===== src/rtl/vga_box_overlay.sv =====
// vga_box_overlay: draws a hollow cursor box over the VGA pixel stream.
// The box position is loaded by a valid/ready handshake and takes effect at vertical sync.
// Ports: iVGA_CLK/iRST_n (async active-low) clock and reset; iHS/iVS/iBLANK_n and iB/iG/iR
// carry video from the controller; iPOS_X/iPOS_Y/iPOS_VALID/oPOS_READY form the position
// handshake; oHS/oVS/oBLANK_n and oB/oG/oR drive the DAC one clock behind the inputs;
// oFRAME_TICK pulses for one clock when a new position takes effect.
// Optional macro CURSOR_BLINK_EN: blinks the box using bit BLINK_SHIFT of a frame counter.
module vga_box_overlay #(
   parameter int          VIDEO_W = 640,
   parameter int          VIDEO_H = 480,
   parameter int          BOX_W   = 32,
   parameter int          BOX_H   = 32,
   parameter int          BORDER  = 2,
   parameter logic [23:0] BOX_BGR = 24'h00FF00,
   parameter int          INIT_X  = 0,
   parameter int          INIT_Y  = 0
`ifdef CURSOR_BLINK_EN
  ,parameter int          BLINK_SHIFT = 4
`endif
) (
   input  logic       iVGA_CLK,
   input  logic       iRST_n,
   input  logic       iHS,
   input  logic       iVS,
   input  logic       iBLANK_n,
   input  logic [7:0] iB,
   input  logic [7:0] iG,
   input  logic [7:0] iR,
   input  logic [9:0] iPOS_X,
   input  logic [8:0] iPOS_Y,
   input  logic       iPOS_VALID,
   output logic       oPOS_READY,
   output logic       oHS,
   output logic       oVS,
   output logic       oBLANK_n,
   output logic [7:0] oB,
   output logic [7:0] oG,
   output logic [7:0] oR,
   output logic       oFRAME_TICK
);
   localparam logic [9:0] X_MAX = 10'(VIDEO_W - BOX_W);
   localparam logic [8:0] Y_MAX = 9'(VIDEO_H - BOX_H);
   logic [9:0] x_cnt, box_x, pend_x, clamp_x;
   logic [8:0] y_cnt, box_y, pend_y, clamp_y;
   logic pend, vs_d, blank_d, vs_fall, in_box, on_edge, show, draw;
   logic [10:0] px, py, bx, by;
   assign vs_fall    = vs_d & ~iVS;
   assign oPOS_READY = ~pend;
   assign clamp_x    = (iPOS_X > X_MAX) ? X_MAX : iPOS_X;
   assign clamp_y    = (iPOS_Y > Y_MAX) ? Y_MAX : iPOS_Y;
`ifdef CURSOR_BLINK_EN
   logic [7:0] frame_cnt;
   always_ff @(posedge iVGA_CLK or negedge iRST_n)
      if (!iRST_n) frame_cnt <= '0;
      else if (vs_fall) frame_cnt <= frame_cnt + 8'd1;
   assign show = ~frame_cnt[BLINK_SHIFT];
`else
   assign show = 1'b1;
`endif
   // 11-bit arithmetic so bx+BOX_W-1 at the right screen edge cannot wrap to 0
   always_comb begin
      px      = {1'b0, x_cnt};
      py      = {2'b0, y_cnt};
      bx      = {1'b0, box_x};
      by      = {2'b0, box_y};
      in_box  = px >= bx && px <= bx + 11'(BOX_W - 1) && py >= by && py <= by + 11'(BOX_H - 1);
      on_edge = px < bx + 11'(BORDER) || px >= bx + 11'(BOX_W - BORDER) ||
                py < by + 11'(BORDER) || py >= by + 11'(BOX_H - BORDER);
      draw    = iBLANK_n && in_box && on_edge && show;
   end
   always_ff @(posedge iVGA_CLK or negedge iRST_n)
      if (!iRST_n) begin
         oHS         <= 1'b1;
         oVS         <= 1'b1;
         oBLANK_n    <= 1'b0;
         oB          <= '0;
         oG          <= '0;
         oR          <= '0;
         oFRAME_TICK <= 1'b0;
         vs_d        <= 1'b1;
         blank_d     <= 1'b0;
         x_cnt       <= '0;
         y_cnt       <= '0;
         box_x       <= 10'(INIT_X);
         box_y       <= 9'(INIT_Y);
         pend_x      <= '0;
         pend_y      <= '0;
         pend        <= 1'b0;
      end else begin
         oHS         <= iHS;
         oVS         <= iVS;
         oBLANK_n    <= iBLANK_n;
         oB          <= draw ? BOX_BGR[23:16] : iB;
         oG          <= draw ? BOX_BGR[15:8]  : iG;
         oR          <= draw ? BOX_BGR[7:0]   : iR;
         vs_d        <= iVS;
         blank_d     <= iBLANK_n;
         x_cnt       <= iBLANK_n ? x_cnt + 10'd1 : '0;
         y_cnt       <= !iVS ? '0 :
                        (blank_d && !iBLANK_n && y_cnt != 9'(VIDEO_H)) ? y_cnt + 9'd1 : y_cnt;
         // only a request pending before the VS edge is applied; ready is low while pending
         oFRAME_TICK <= vs_fall && pend;
         if (vs_fall && pend) begin
            box_x <= pend_x;
            box_y <= pend_y;
            pend  <= 1'b0;
         end else if (iPOS_VALID && !pend) begin
            pend_x <= clamp_x;
            pend_y <= clamp_y;
            pend   <= 1'b1;
         end
      end
endmodule


===== config.mk =====
export PLATFORM = ihp-sg13g2
export DESIGN_NAME = vga_box_overlay
export DESIGN_NICKNAME = d
export VERILOG_FILES = /design/src/rtl/vga_box_overlay.sv
export SDC_FILE = /design/constraint.sdc
export NUM_CORES = 1
export LEC_CHECK = 0
export BUFFER_PORTS_ARGS = -buffer_cell sg13g2_buf_2
export CAP_MARGIN = 25
export CORE_MARGIN = 24
export CORE_UTILIZATION = 35
export CTS_BUF_LIST = sg13g2_buf_4
export DETAILED_ROUTE_END_ITERATION = 16
export GPL_TIMING_DRIVEN = 0
export PLACE_DENSITY = 0.59
export RECOVER_POWER = 50
export SLEW_MARGIN = 20
export SYNTH_ARGS = -nofsm -noshare
export SYNTH_HDL_FRONTEND = slang
export SYNTH_SLANG_ARGS = --single-unit

===== constraint.sdc =====
create_clock -name iVGA_CLK -period 2.19 [get_ports iVGA_CLK]
set_input_delay 0.1095 -clock iVGA_CLK [delete_from_list [all_inputs] [get_ports iVGA_CLK]]
set_output_delay 0.1095 -clock iVGA_CLK [all_outputs]
set_load 0.005 [all_outputs]

---- After elaboration in Yosys (flattened, before gate mapping) ----
Cells that the tools add are included.
word-level totals
  flip-flop bits (word level) ............. 86
  bits in latches ......................... 0
  memory bits (writable) .................. 0
  bits in read-only memories .............. 0
  bits of input ports ..................... 49
  output and inout bits ................... 29
  memories kept ........................... 0
cells by class
  add/subtract/negate cells ............... 8
  multiply operators ...................... 0
  divide/modulo/power cells ............... 0
  $lt $le $gt $ge ......................... 10
  eq/ne operators ......................... 2
  shift-type cells ........................ 0
  mux-type cells .......................... 10
  bitwise logic cells ..................... 4
  reductions and logical operators ........ 16
operators by type and width
  kind                                                   number
  2-to-1 mux 9 bit                                       3
  2-to-1 mux 8 bit                                       3
  adder 10 x 5 -> 11 bit, second input constant          2
  adder 9 x 5 -> 10 bit, second input constant           2
  2-to-1 mux 10 bit                                      2
  adder 10 x 2 -> 11 bit, second input constant          1
  greater-or-equal comparator 10 x 11 -> 1 bit           1
  less-or-equal comparator 10 x 11 -> 1 bit              1
  < comparator 10 x 11 -> 1 bit                          1
  adder 10 x 1 -> 10 bit, second input constant          1
  adder 9 x 2 -> 10 bit, second input constant           1
  greater-or-equal comparator 10 bit                     1
  greater-or-equal comparator 9 x 10 -> 1 bit            1
  greater-than comparator 10 bit, second input constant  1
  less-or-equal comparator 9 x 10 -> 1 bit               1
  < comparator 9 x 10 -> 1 bit                           1
  adder 9 x 1 -> 9 bit, second input constant            1
  greater-or-equal comparator 9 bit                      1
  greater-than comparator 9 bit, second input constant   1
  logical AND 1 bit                                      9
  inequality test 9 bit, second input constant           1
  logical OR 1 bit                                       3
  NOT 1 bit                                              3
  logical NOT 1 bit                                      2
  5 further kinds                                        6

---- Depth between registers and ports, before layout ----
Gate-level depths: netlist (run 1).
  depth in word-level cells ............... 8
  gate-level depth with buffers ........... 15
  gate-level depth less buffers ........... 10

---- Worst setup path before layout (run 1) ----
No wires, ideal clock.
  path kind ............................... register to register
  start ................................... reg box_x[2]
  end ..................................... reg oG[3]
  arrival time ............................ 1.666 ns
  slack ................................... 0.410 ns
  stages on the path, launching flop included .. 14
  path buffers ............................ 3
  clock period less this slack ............ 1.780 ns
  cells stage by stage .................... dfrbpq_1 -> buf_8 -> nor4_1 -> mux2_1 -> a21oi_1 -> o21ai_1 -> a221oi_1 -> o21ai_1 -> a21oi_1 -> o21ai_1 -> a221oi_1 -> buf_4 -> buf_16 -> or2_1
between the ends
  longest elaborated chain between the ends .. 8
  elaborated cells between the ends (all ways) .. 16
  classes of those cells .................. add/sub: 3; order compare: 4; mux: 1; reduce/logical: 8
ends and longest elaborated chain
  element                                    RTL line  text
  start: declaration                         43        logic [9:0] x_cnt, box_x, pend_x, clamp_x;
  start signal: assignment                   84        box_x <= 10'(INIT_X);
  start signal: assignment                   104       box_x <= pend_x;
  adder 10 x 5 -> 11 bit                     66        in_box = px >= bx && px <= bx + 11'(BOX_W - 1) && py >= by && py <= by + 11'(BOX_H - 1);
  less-or-equal comparator 10 x 11 -> 1 bit  66
  logical AND 1 bit (3 in a row)             66
  logical AND 1 bit                          69        draw = iBLANK_n && in_box && on_edge && show;
  logical AND 1 bit (*)                      69
  2-to-1 mux 8 bit (*)                       94        oG <= draw ? BOX_BGR[15:8] : iG;
  end signal: assignment                     94
  end: declaration                           37        output logic [7:0] oG,
Every way passes the cells marked *; elsewhere a longest branch is shown, timed or not.
A chain may end at the register's enable or synchronous reset.

---- Worst setup path after layout (run 1) ----
  start ................................... reg box_y[3]
  end ..................................... reg oG[5]
between the ends
  longest elaborated chain between the ends .. 6
  elaborated cells between the ends (all ways) .. 14
  classes of those cells .................. add/sub: 3; order compare: 4; mux: 1; reduce/logical: 6
ends and longest elaborated chain
  element                                                           RTL line  text
  start: declaration                                                44        logic [8:0] y_cnt, box_y, pend_y, clamp_y;
  start signal: assignment                                          85        box_y <= 9'(INIT_Y);
  start signal: assignment                                          105       box_y <= pend_y;
  adder 9 x 5 -> 10 bit (tied with other cells)                     66
  less-or-equal comparator 9 x 10 -> 1 bit (tied with other cells)  66
  logical AND 1 bit / logical OR 1 bit (equally long branches)      66, 67
  logical AND 1 bit / logical OR 1 bit (equally long branches)      69, 68
  logical AND 1 bit (*)                                             69
  2-to-1 mux 8 bit (*)                                              94
Marked as above.

==> metrics.cfg, run 1 <==
[power_and_ir_drop]
ir_drop_mv=4.35
p_leak_uw=1.10
power_density_mw_per_mm2=368

[die]
die_h_um=223
core_mm2=0.0297
placementRows=45
die-area_mm2=0.0497
taps=0
initial_core_util=0.360
io_pins=78
die_w_um=223

[routing]
wl_per_cell_um=26.0
drc=0
wl_metal4_um=484
via_per_inst=5.98
antenna_left=0
wl_metal2_um=12900
drtIter0Drc=236
wl_metal3_um=12200
drt-total-wl_um=25600
first_pass_iters=4
vias=5889

[place]
portBuffers=77
gp_congestion=0.535
place_area_mm2=0.0118
place_inst=882
hpwl_um=19400

[timing]
worstMarginPinSlew_ps=419
skew_ps=4.51
drv_slew=0
period_share=1.02
drv_fanout=1
fmax_mhz=448
final-setup-viol-count=24
hold_viol_final=0
tns_ps=-494
finalCriticalPeriod_ps=2230
relSlewSlack=0.833
rsz0062_at_grt=true
fin_ws_ps=-39.7

[synth]
synthSimpleGateAreaFrac=0.256
ys_seq_area_frac=0.393
synth_comb_area_leader=simple AND/OR/NAND/NOR gates
syn-num-nets=795
synth_warnings=1
synthXorXnorAreaFrac=0.0529
ys_types=34
synth.ff_latch_count=86
synth.mux.area_fraction=0.0254
synth-compound-area-share=0.173
synth_area_mm2=0.0107
syn_inst=746
synth_area_per_cell_um2=14.4

[worst_setup_path]
reg2reg_to=oG[5]$_DFF_PN0_
slowest_delay_ps=260
path_buf_inv=6
start_kind=flip-flop
r2r_start=box_y[3]$_DFFE_PN0P_
cp_cell_sequence=buf_8, buf_2, nor4_2, buf_4, or3_1, nand4_1, a21oi_1, o21ai_1, a21o_1, nand4_1, nor2_1, a221oi_1, buf_4, buf_16, buf_16, or2_1
startpoint=box_y[3]$_DFFE_PN0P_
path_max_fanout=8
critPathArrivalTime_ps=2410
reg2regPathDepth=16
ff2ff_setup_slack_ps=-40
cp-end-kind=flip-flop
slowest_stage=a221oi_1
critical_path_class=flip-flop to flip-flop
crit_family=buffers and inverters
cp.required_ps=2370

[final_layout]
finalNonFillerCells=984
ff_latch_area_mm2=0.00421
finalInstanceArea_mm2=0.0134
diodes=0
fillerInstances=1807
multi_input_area_mm2=0.00550
syn2layout_area_growth_pct=25.3
fin_nets=1025
drive_gt1_frac=0.157

[min_path]
min_from=iVS
min_to=y_cnt[4]$_DFFE_PN0P_
hold_path.class=primary input to flip-flop
worstHoldPathCells=3

[clock_tree]
clkSinkCount=86
path_clk_slew_ps=50
cts_buffers=17
insertion_delay_ps=290
root_buffer=buf_4
cts_max_path_buffers=2
cts_tree=built
h-tree-depth=4

[global_routing]
grt_pass1_vias=6151
antenna_found_initial=0
globalRouteOverflowTotal=0
grt_max_degree=17
grt_pass1_wl_um=40300
grtUsageTotal=0.0701

[status]
violations=fanout limit, setup timing
status=complete, but fails checks

[run]
maxCapViolations=0

## repair_timing
| action | CTS | global route |
|---|---|---|
| setup buffers | 17 | 12 |
| resized for setup | 44 | 19 |
| endpoints found under the hold margin | 41 | 6 |
| pin swaps | 24 | 14 |
| setup endpoints to repair | 24 | 24 |
| hold buffers | 40 | 6 |
## report_power, final
part           internal (µW)  switching [µW]
Combinational            855             975
Clock                    297             357
Sequential              2380            68.9
Total                   3530            1400
## cell usage in the layout (no fill, tap or decap), drive strengths merged
master and n:
buf 248, and3 1, nand3 29, xor2 6
o21ai 77, a22oi 33, nand3b 5, or4 3
dfrbpq 86, a21oi 42, inv 62, or3 4
nor3 21, or2 12, nor4 9, nor2 57
and4 6, nand2 62, and2 17, nor2b 42
dlygate4sd3 46, nand2b 24, a21o 10, nand4 14
mux2 15, xnor2 33, a221oi 20
## cells in the mapped netlist
master    number  share of area
xor2_1         6         0.0081
nor2b_1       39          0.033
nand4_1       14          0.014
buf_1         39          0.026
nand2_1       62          0.042
and3_1         1         0.0012
xnor2_1       33          0.045
nor2_1        57          0.039
mux2_1        15          0.025
a221oi_1      20          0.027
buf_16         2         0.0085
a22oi_1       33          0.033
or3_1          4         0.0047
and4_1         6         0.0081
nand2b_1      22          0.019
and2_1        17          0.014
nor2b_2        3         0.0036
nand3_1       29          0.025
inv_1         49          0.025
buf_2         10         0.0085
a21oi_1       42          0.036
o21ai_1       77          0.065
nand3b_1       5         0.0059
or2_1         12          0.010
nand2b_2       2         0.0027
nor3_1        21          0.018
buf_8         10          0.022
dfrbpq_1      86           0.39
nor4_2         3         0.0061
or4_1          3         0.0041
a21o_1        10          0.012
nor4_1         6         0.0061
buf_4          5         0.0068
inv_2          3         0.0020
## stage by stage
stage               worst slack (ps)  total power (µW)  utilization  hold WS, ps
floorplan                        410              3630            -          142
global placement                -122              4000        0.384          220
detailed placement              -531              4070        0.398          220
CTS                            -47.3              4870        0.444        -29.0
global route                    -211              5190        0.452         28.5
finish                         -39.7              4930        0.452         33.2
## registers in the layout (all words and copies together) (netlist names), 8 cells and up
name    cells
oG          8
pend_y      9
box_x      10
oB          8
y_cnt       9
box_y       9
pend_x     10
x_cnt      10
oR          8
## how the worst max path moves through the flow
stage               cells after the start  slack [ps]               to
global placement                       13        -120  oG[4]$_DFF_PN0_
detailed placement                     17        -530  oG[3]$_DFF_PN0_
global route                           16        -210  oG[5]$_DFF_PN0_
CTS                                    17         -50  oG[3]$_DFF_PN0_
finish                                 16         -40  oG[5]$_DFF_PN0_
floorplan                              13         410  oG[3]$_DFF_PN0_
## cells by family (layout without fill, tap and decap cells)
kind of cell / Yosys count / count (layout)
compound gates: 182 / 182
buf+inv: 118 / 356
flops: 86 / 86
simple gates: 306 / 306
mux: 15 / 15
xor+xnor: 39 / 39
## worst reg2reg max path, delay by kind of cell, from the launching register on
kind | cells | stage delay [ps]
buf+inv | 6 | 730
flops | 1 | 200
compound gates | 4 | 600
simple gates | 6 | 580
## metal layers
| layer | GRT usage | vias to the layer above | share of wire |
|---|---|---|---|
| Metal4 | 0 | 0 | 0.019 |
| Metal3 | 0.120 | 111 | 0.48 |
| Metal2 | 0.165 | 2685 | 0.50 |
| Metal1 | - | 3093 | - |
| Metal5 | 0 | - | 0 |
## layout make-up
type / count / share of cell area
multi-input combinational: 542 / 0.410
clock inverter: 10 / 0.00406
clock buffer: 17 / 0.0184
timing repair buffer: 211 / 0.171
buffer: 66 / 0.0596
sequential: 86 / 0.314
inverter: 52 / 0.0223
(Power assumes the default switching activity.)
==> run 2, diff against run 1 <==
Settings changed: TNS_END_PERCENT set to 20.
==> run 2 against run 1 <==
The run still ends with fanout limit, setup timing unresolved. Largest cell class unchanged. Largest power group unchanged. Count of clock-buffer cells in the layout unchanged. Die area unchanged. Total power hardly changed. Critical path type unchanged. Hold slack better by 1.6 ps. Global-route usage hardly changed.
==> metrics.cfg, run 2 (synthesis results as in run 1) <==
[status]
status=complete, but fails checks
violations=fanout limit, setup timing

[final_layout]
syn2layout_area_growth_pct=24.8
final_cell_mix=117 x buf_1, 85 x dfrbpq_1, 78 x buf_2, 77 x o21ai_1, 62 x nand2_1
ff_latch_area_mm2=0.00421
fillerInstances=1807
final_common_cell=buf_1
multi_input_area_mm2=0.00550
diodes=0
drive_gt1_frac=0.155
fin_nets=1020
reg.largest.list=box_x x10, pend_x x10, x_cnt x10

[timing]
drv_fanout=1
period_share=1.02
relSlewSlack=0.831
fin_hold_ws_ps=34.8
skew_ps=6.43
rsz0062_at_grt=true
hold_viol_final=0
fin_ws_ps=-44.2
finalCriticalPeriod_ps=2230
final-setup-viol-count=22
fmax_mhz=448
drv_slew=0
worstMarginPinSlew_ps=424

[power_and_ir_drop]
p_comb_frac=0.371
switching_share=0.284
power_switching_uw=1400
intPower_uw=3530
ir_drop_mv=4.34
power_uw=4930
power_density_mw_per_mm2=369
p_leak_uw=1.11
share_seq_of_total_power=0.497
clockPowerShare=0.133

[worst_setup_path]
path_max_fanout=8
critPathArrivalTime_ps=2410
cp_cell_sequence=buf_8, buf_2, nor4_2, buf_4, or3_1, nand4_1, a21oi_1, o21ai_1, a21o_1, nand4_1, nor2_1, a221oi_1, buf_4, buf_16, buf_16, or2_1
slowest_delay_ps=260
cp-end-kind=flip-flop
critical_path_class=flip-flop to flip-flop
slowest_stage=a221oi_1
cp.required_ps=2370
start_kind=flip-flop

[clock_tree]
clkSinkCount=86
insertion_delay_ps=290
cts_buffers=17
root_buffer=buf_4
cts_tree=built
h-tree-depth=4
path_clk_slew_ps=50
cts_max_path_buffers=2

[place]
hpwl_um=19400
gp_congestion=0.535
post-place-ws_ps=-531
portBuffers=77

[die]
initial_core_util=0.360
placementRows=45
core_mm2=0.0297
die_h_um=223
io_pins=78
die-area_mm2=0.0497
taps=0
die_w_um=223

[run]
maxCapViolations=0

[routing]
via_per_inst=6.06
antenna_left=0
drt-total-wl_um=25500
drc=0
first_pass_iters=4
drtIter0Drc=250
vias=5933
wl_per_cell_um=26.1

[global_routing]
grt_max_degree=17
antenna_found_initial=0
grt_pass1_vias=6149
grt_pass1_wl_um=40200
grtUsageTotal=0.0701
globalRouteOverflowTotal=0

[min_path]
hold_path.class=primary input to flip-flop

run 2: layout make-up:
| type | instances | area share |
|---|---|---|
| Buffer | 66 | 0.0599 |
| Clock buffer | 17 | 0.0185 |
| Clock inverter | 10 | 0.00407 |
| Inverter | 52 | 0.0224 |
| Multi-Input combinational cell | 542 | 0.411 |
| Sequential cell | 86 | 0.315 |
| Timing Repair Buffer | 206 | 0.168 |
run 2: what timing repair did:
item / in CTS / in global routing
pin swaps: 24 / 14
setup buffers: 16 / 8
setup endpoints to repair: 24 / 24
hold endpoints to repair: 41 / 6
gates cloned: 0 / 0
hold buffers: 40 / 6
gates resized for setup: 44 / 19
run 2: metal layers:
| layer | GRT usage | up-vias | wire length, µm |
|---|---|---|---|
| Metal1 | - | 3087 | - |
| Metal2 | 0.165 | 2702 | 12700 |
| Metal5 | 0 | - | 60 |
| Metal4 | 0 | 4 | 671 |
| Metal3 | 0.120 | 140 | 12200 |
run 2: power by group through the flow:
stage	Clock, µW	Sequential (µW)	Combinational [µW]
finish	654	2450	1830
global route	734	2460	1990
CTS	664	2450	1750
detailed placement	0	2470	1600
global placement	0	2470	1530
floorplan	0	2460	1170
run 2: worst max-delay path: cells and delay by family (launching register included):
| family | cells | cell delay (ps) |
|---|---|---|
| flops | 1 | 210 |
| buf+inv | 6 | 730 |
| compound gates | 4 | 600 |
| simple gates | 6 | 580 |
run 2: metrics by stage:
step | util | TNS (ps) | instances | cell area [µm²]
after CTS | 0.444 | -688 | 965 | 13200
after global routing | 0.450 | -4510 | 979 | 13400
after global placement | 0.384 | -2230 | 823 | 11400
after detailed placement | 0.398 | -10550 | 882 | 11800
final | 0.450 | -601 | 979 | 13400
after floorplan | - | 0 | 746 | 10700
run 2: worst paths after layout:
kind | start | to | slack [ps] | cells past startpoint
setup / recovery | box_y[3]$_DFFE_PN0P_ | oG[5]$_DFF_PN0_ | -40 | 16
hold / removal | iVS | y_cnt[4]$_DFFE_PN0P_ | 30 | 3
setup reg to reg | box_y[3]$_DFFE_PN0P_ | oG[5]$_DFF_PN0_ | -40 | 16
hold reg to reg | pend_x[3]$_DFFE_PN0P_ | box_x[3]$_DFFE_PN0P_ | 280 | 2
max in group asynchronous | iRST_n | pend_x[1]$_DFFE_PN0P_ | 1310 | 5
min in group asynchronous | iRST_n | pend_x[8]$_DFFE_PN0P_ | 320 | 3
==> run 3, diff against run 2 <==
Settings changed: ABC_AREA set to 1.
==> run 3 against run 2 <==
The run ends with fanout limit unresolved. Die area down 7.3%. Core utilization down 2.1 points. Count of clock-buffer cells in the layout unchanged. Via count down 18%. Sequential share of layout area up 4.7 points. Combinational power down 37%. Global-route usage down 0.82 points. Final area down 13%. Synthesized cell count down 2.8%. Total power down 13%.
==> metrics.cfg, run 3 <==
[global_routing]
globalRouteOverflowTotal=0
grt_pass1_wl_um=32800
grt_max_degree=17
grtUsageTotal=0.0619
antenna_found_initial=0
grt_pass1_vias=5081

[clock_tree]
cts_buffers=17
path_clk_slew_ps=50
cts_tree=built
root_buffer=buf_4
clkSinkCount=86
insertion_delay_ps=300
h-tree-depth=4
cts_max_path_buffers=2

[synth]
synth_common_cells=178 x nand2_1, 91 x inv_1, 86 x dfrbpq_1
synth_warnings=1
yosysTopAreaCellShare=0.434
syn_inst=725
syn-num-nets=774
yosys-top-cells-area=dfrbpq_1 43%, nand2_1 13%, nand3_1 5.1%, inv_1 5.1%, nor2_1 4.9%
ys_seq_area_frac=0.434
ys_types=29
synth_area_per_cell_um2=13.4
synth_area_mm2=0.00972
synth_most_common_cell=nand2_1
synth.ff_latch_count=86
synth-main-ff-cell=dfrbpq_1
synth_top_area_cell=dfrbpq_1

[die]
die-area_mm2=0.0461
io_pins=78
die_h_um=215
die_w_um=215
taps=0
placementRows=43
core_mm2=0.0271
initial_core_util=0.359

[routing]
via_per_inst=5.35
drtIter0Drc=196
vias=4837
wl_metal2_um=10400
drc=0
drt-total-wl_um=20400
wl_metal3_um=9600
wl_per_cell_um=22.5
first_pass_iters=4
wl_metal4_um=331
antenna_left=0

[timing]
drv_slew=0
period_share=0.901
final-setup-viol-count=0
fin_ws_ps=216
skew_ps=13.2
hold_viol_final=0
drv_fanout=1
worstMarginPinSlew_ps=229
fmax_mhz=507
rsz0062_at_grt=false
tns_ps=0
fin_hold_ws_ps=28.1
relSlewSlack=0.909
finalCriticalPeriod_ps=1970

[final_layout]
ff_latch_area_mm2=0.00421
fin_nets=945
reg.largest.list=box_x x10, pend_x x10, x_cnt x10
diodes=0
multi_input_area_mm2=0.00451
drive_gt1_frac=0.125
final_common_cell=nand2_1
fillerInstances=1700
syn2layout_area_growth_pct=19.5
final_cell_mix=178 x nand2_1, 101 x inv_1, 86 x dfrbpq_1, 83 x buf_1, 66 x nor2_1
final_util=0.429

[worst_setup_path]
critical_path_class=flip-flop to flip-flop
slowest_stage=dfrbpq_1
startpoint=box_y[1]$_DFFE_PN0P_
cp.required_ps=2370
critPathArrivalTime_ps=2160
path_max_fanout=8
r2r_start=box_y[1]$_DFFE_PN0P_
slowest_delay_ps=260
start_kind=flip-flop
cp_cell_sequence=buf_16, buf_1, nor2_1, xnor2_1, nand2_1, nand2_1, nor2_1, nand2_1, nor2_1, nor2b_1, nand2_1, nand2_1, nand2_1, nand2_1, a21oi_2, nand2_2, nor2b_2, buf_8, buf_16, buf_4, nor2b_2
crit_path_frequent_cell=nand2_1
cp-end-kind=flip-flop

[status]
status=complete, but fails checks
violations=fanout limit

[place]
post-place-ws_ps=71.0
hpwl_um=15600
portBuffers=77
gp_congestion=0.539

[power_and_ir_drop]
ir_drop_mv=7.08
p_leak_uw=1.02
power_density_mw_per_mm2=368

[min_path]
hold_path.class=primary input to flip-flop
min_from=iPOS_X[6]

[run]
maxCapViolations=0

==> run 3: cell types whose count changed after synthesis, moves of 10 or more <==
cell      delta
a21oi_1     -11
a221oi_1    -18
and2_1      -15
buf_1       -17
inv_1       +42
mux2_1      -12
nand2_1    +116
nand3_1     +26
nand4_1     -10
nor2b_1     -31
o21ai_1     -39
or2_1       -12
==> run 3: cells by family after synthesis <==
| group | share of synthesized area |
|---|---|
| xor+xnor | 0.0403 |
| mux | 0.00560 |
| buf+inv | 0.102 |
| simple gates | 0.320 |
| compound gates | 0.0985 |
| flops | 0.434 |
==> run 3: path summary, 6_finish.rpt <==
check	end	slack, ps	cells past startpoint
max in group asynchronous	oR[1]$_DFF_PN0_	1220	5
hold reg to reg	box_y[4]$_DFFE_PN0P_	290	2
min in group asynchronous	x_cnt[8]$_DFF_PN0_	210	2
setup reg to reg	oR[6]$_DFF_PN0_	220	21
hold / removal	pend_x[6]$_DFFE_PN0P_	30	3
setup / recovery	oR[6]$_DFF_PN0_	220	21
==> run 3: timing repair <==
| action | CTS | global route |
|---|---|---|
| setup endpoints to repair | 0 | 8 |
| setup buffers | 0 | 1 |
| endpoints found under the hold margin | 43 | 1 |
| hold buffers | 43 | 1 |
| resized for setup | 0 | 3 |
==> run 3: where the power goes <==
part	internal (µW)	switching, µW
Clock	297	383
Sequential	2350	78.1
Combinational	513	646
Total	3160	1110
==> run 3: worst max-delay path, delay by kind of cell, from the launching register on <==
family | cells | cell delay (ps)
AO/OA/AOI/OAI | 1 | 80
XOR/XNOR | 1 | 120
buffers and inverters | 5 | 570
flip-flops | 1 | 260
AND/OR/NAND/NOR | 14 | 840
==> run 3: final cells by class <==
cell class                      instances  share of cell area
Multi-Input combinational cell        509               0.389
Sequential cell                        86               0.363
Inverter                               91              0.0427
Clock buffer                           17              0.0212
Buffer                                 39              0.0428
Timing Repair Buffer                  152               0.137
Clock inverter                         10             0.00469
==> run 3: per-stage QoR <==
step	instances	area [µm²]	total power, µW
after global placement	802	10400	3540
after detailed placement	832	10600	3570
final	904	11600	4270
after floorplan	725	9720	3300
after global routing	904	11600	4530
after CTS	902	11600	4300
==> run 3: metal layers <==
layer / part of all wire / GRT usage
Metal5: 0.00034 / 0
Metal4: 0.016 / 0
Metal3: 0.47 / 0.106
Metal2: 0.51 / 0.146
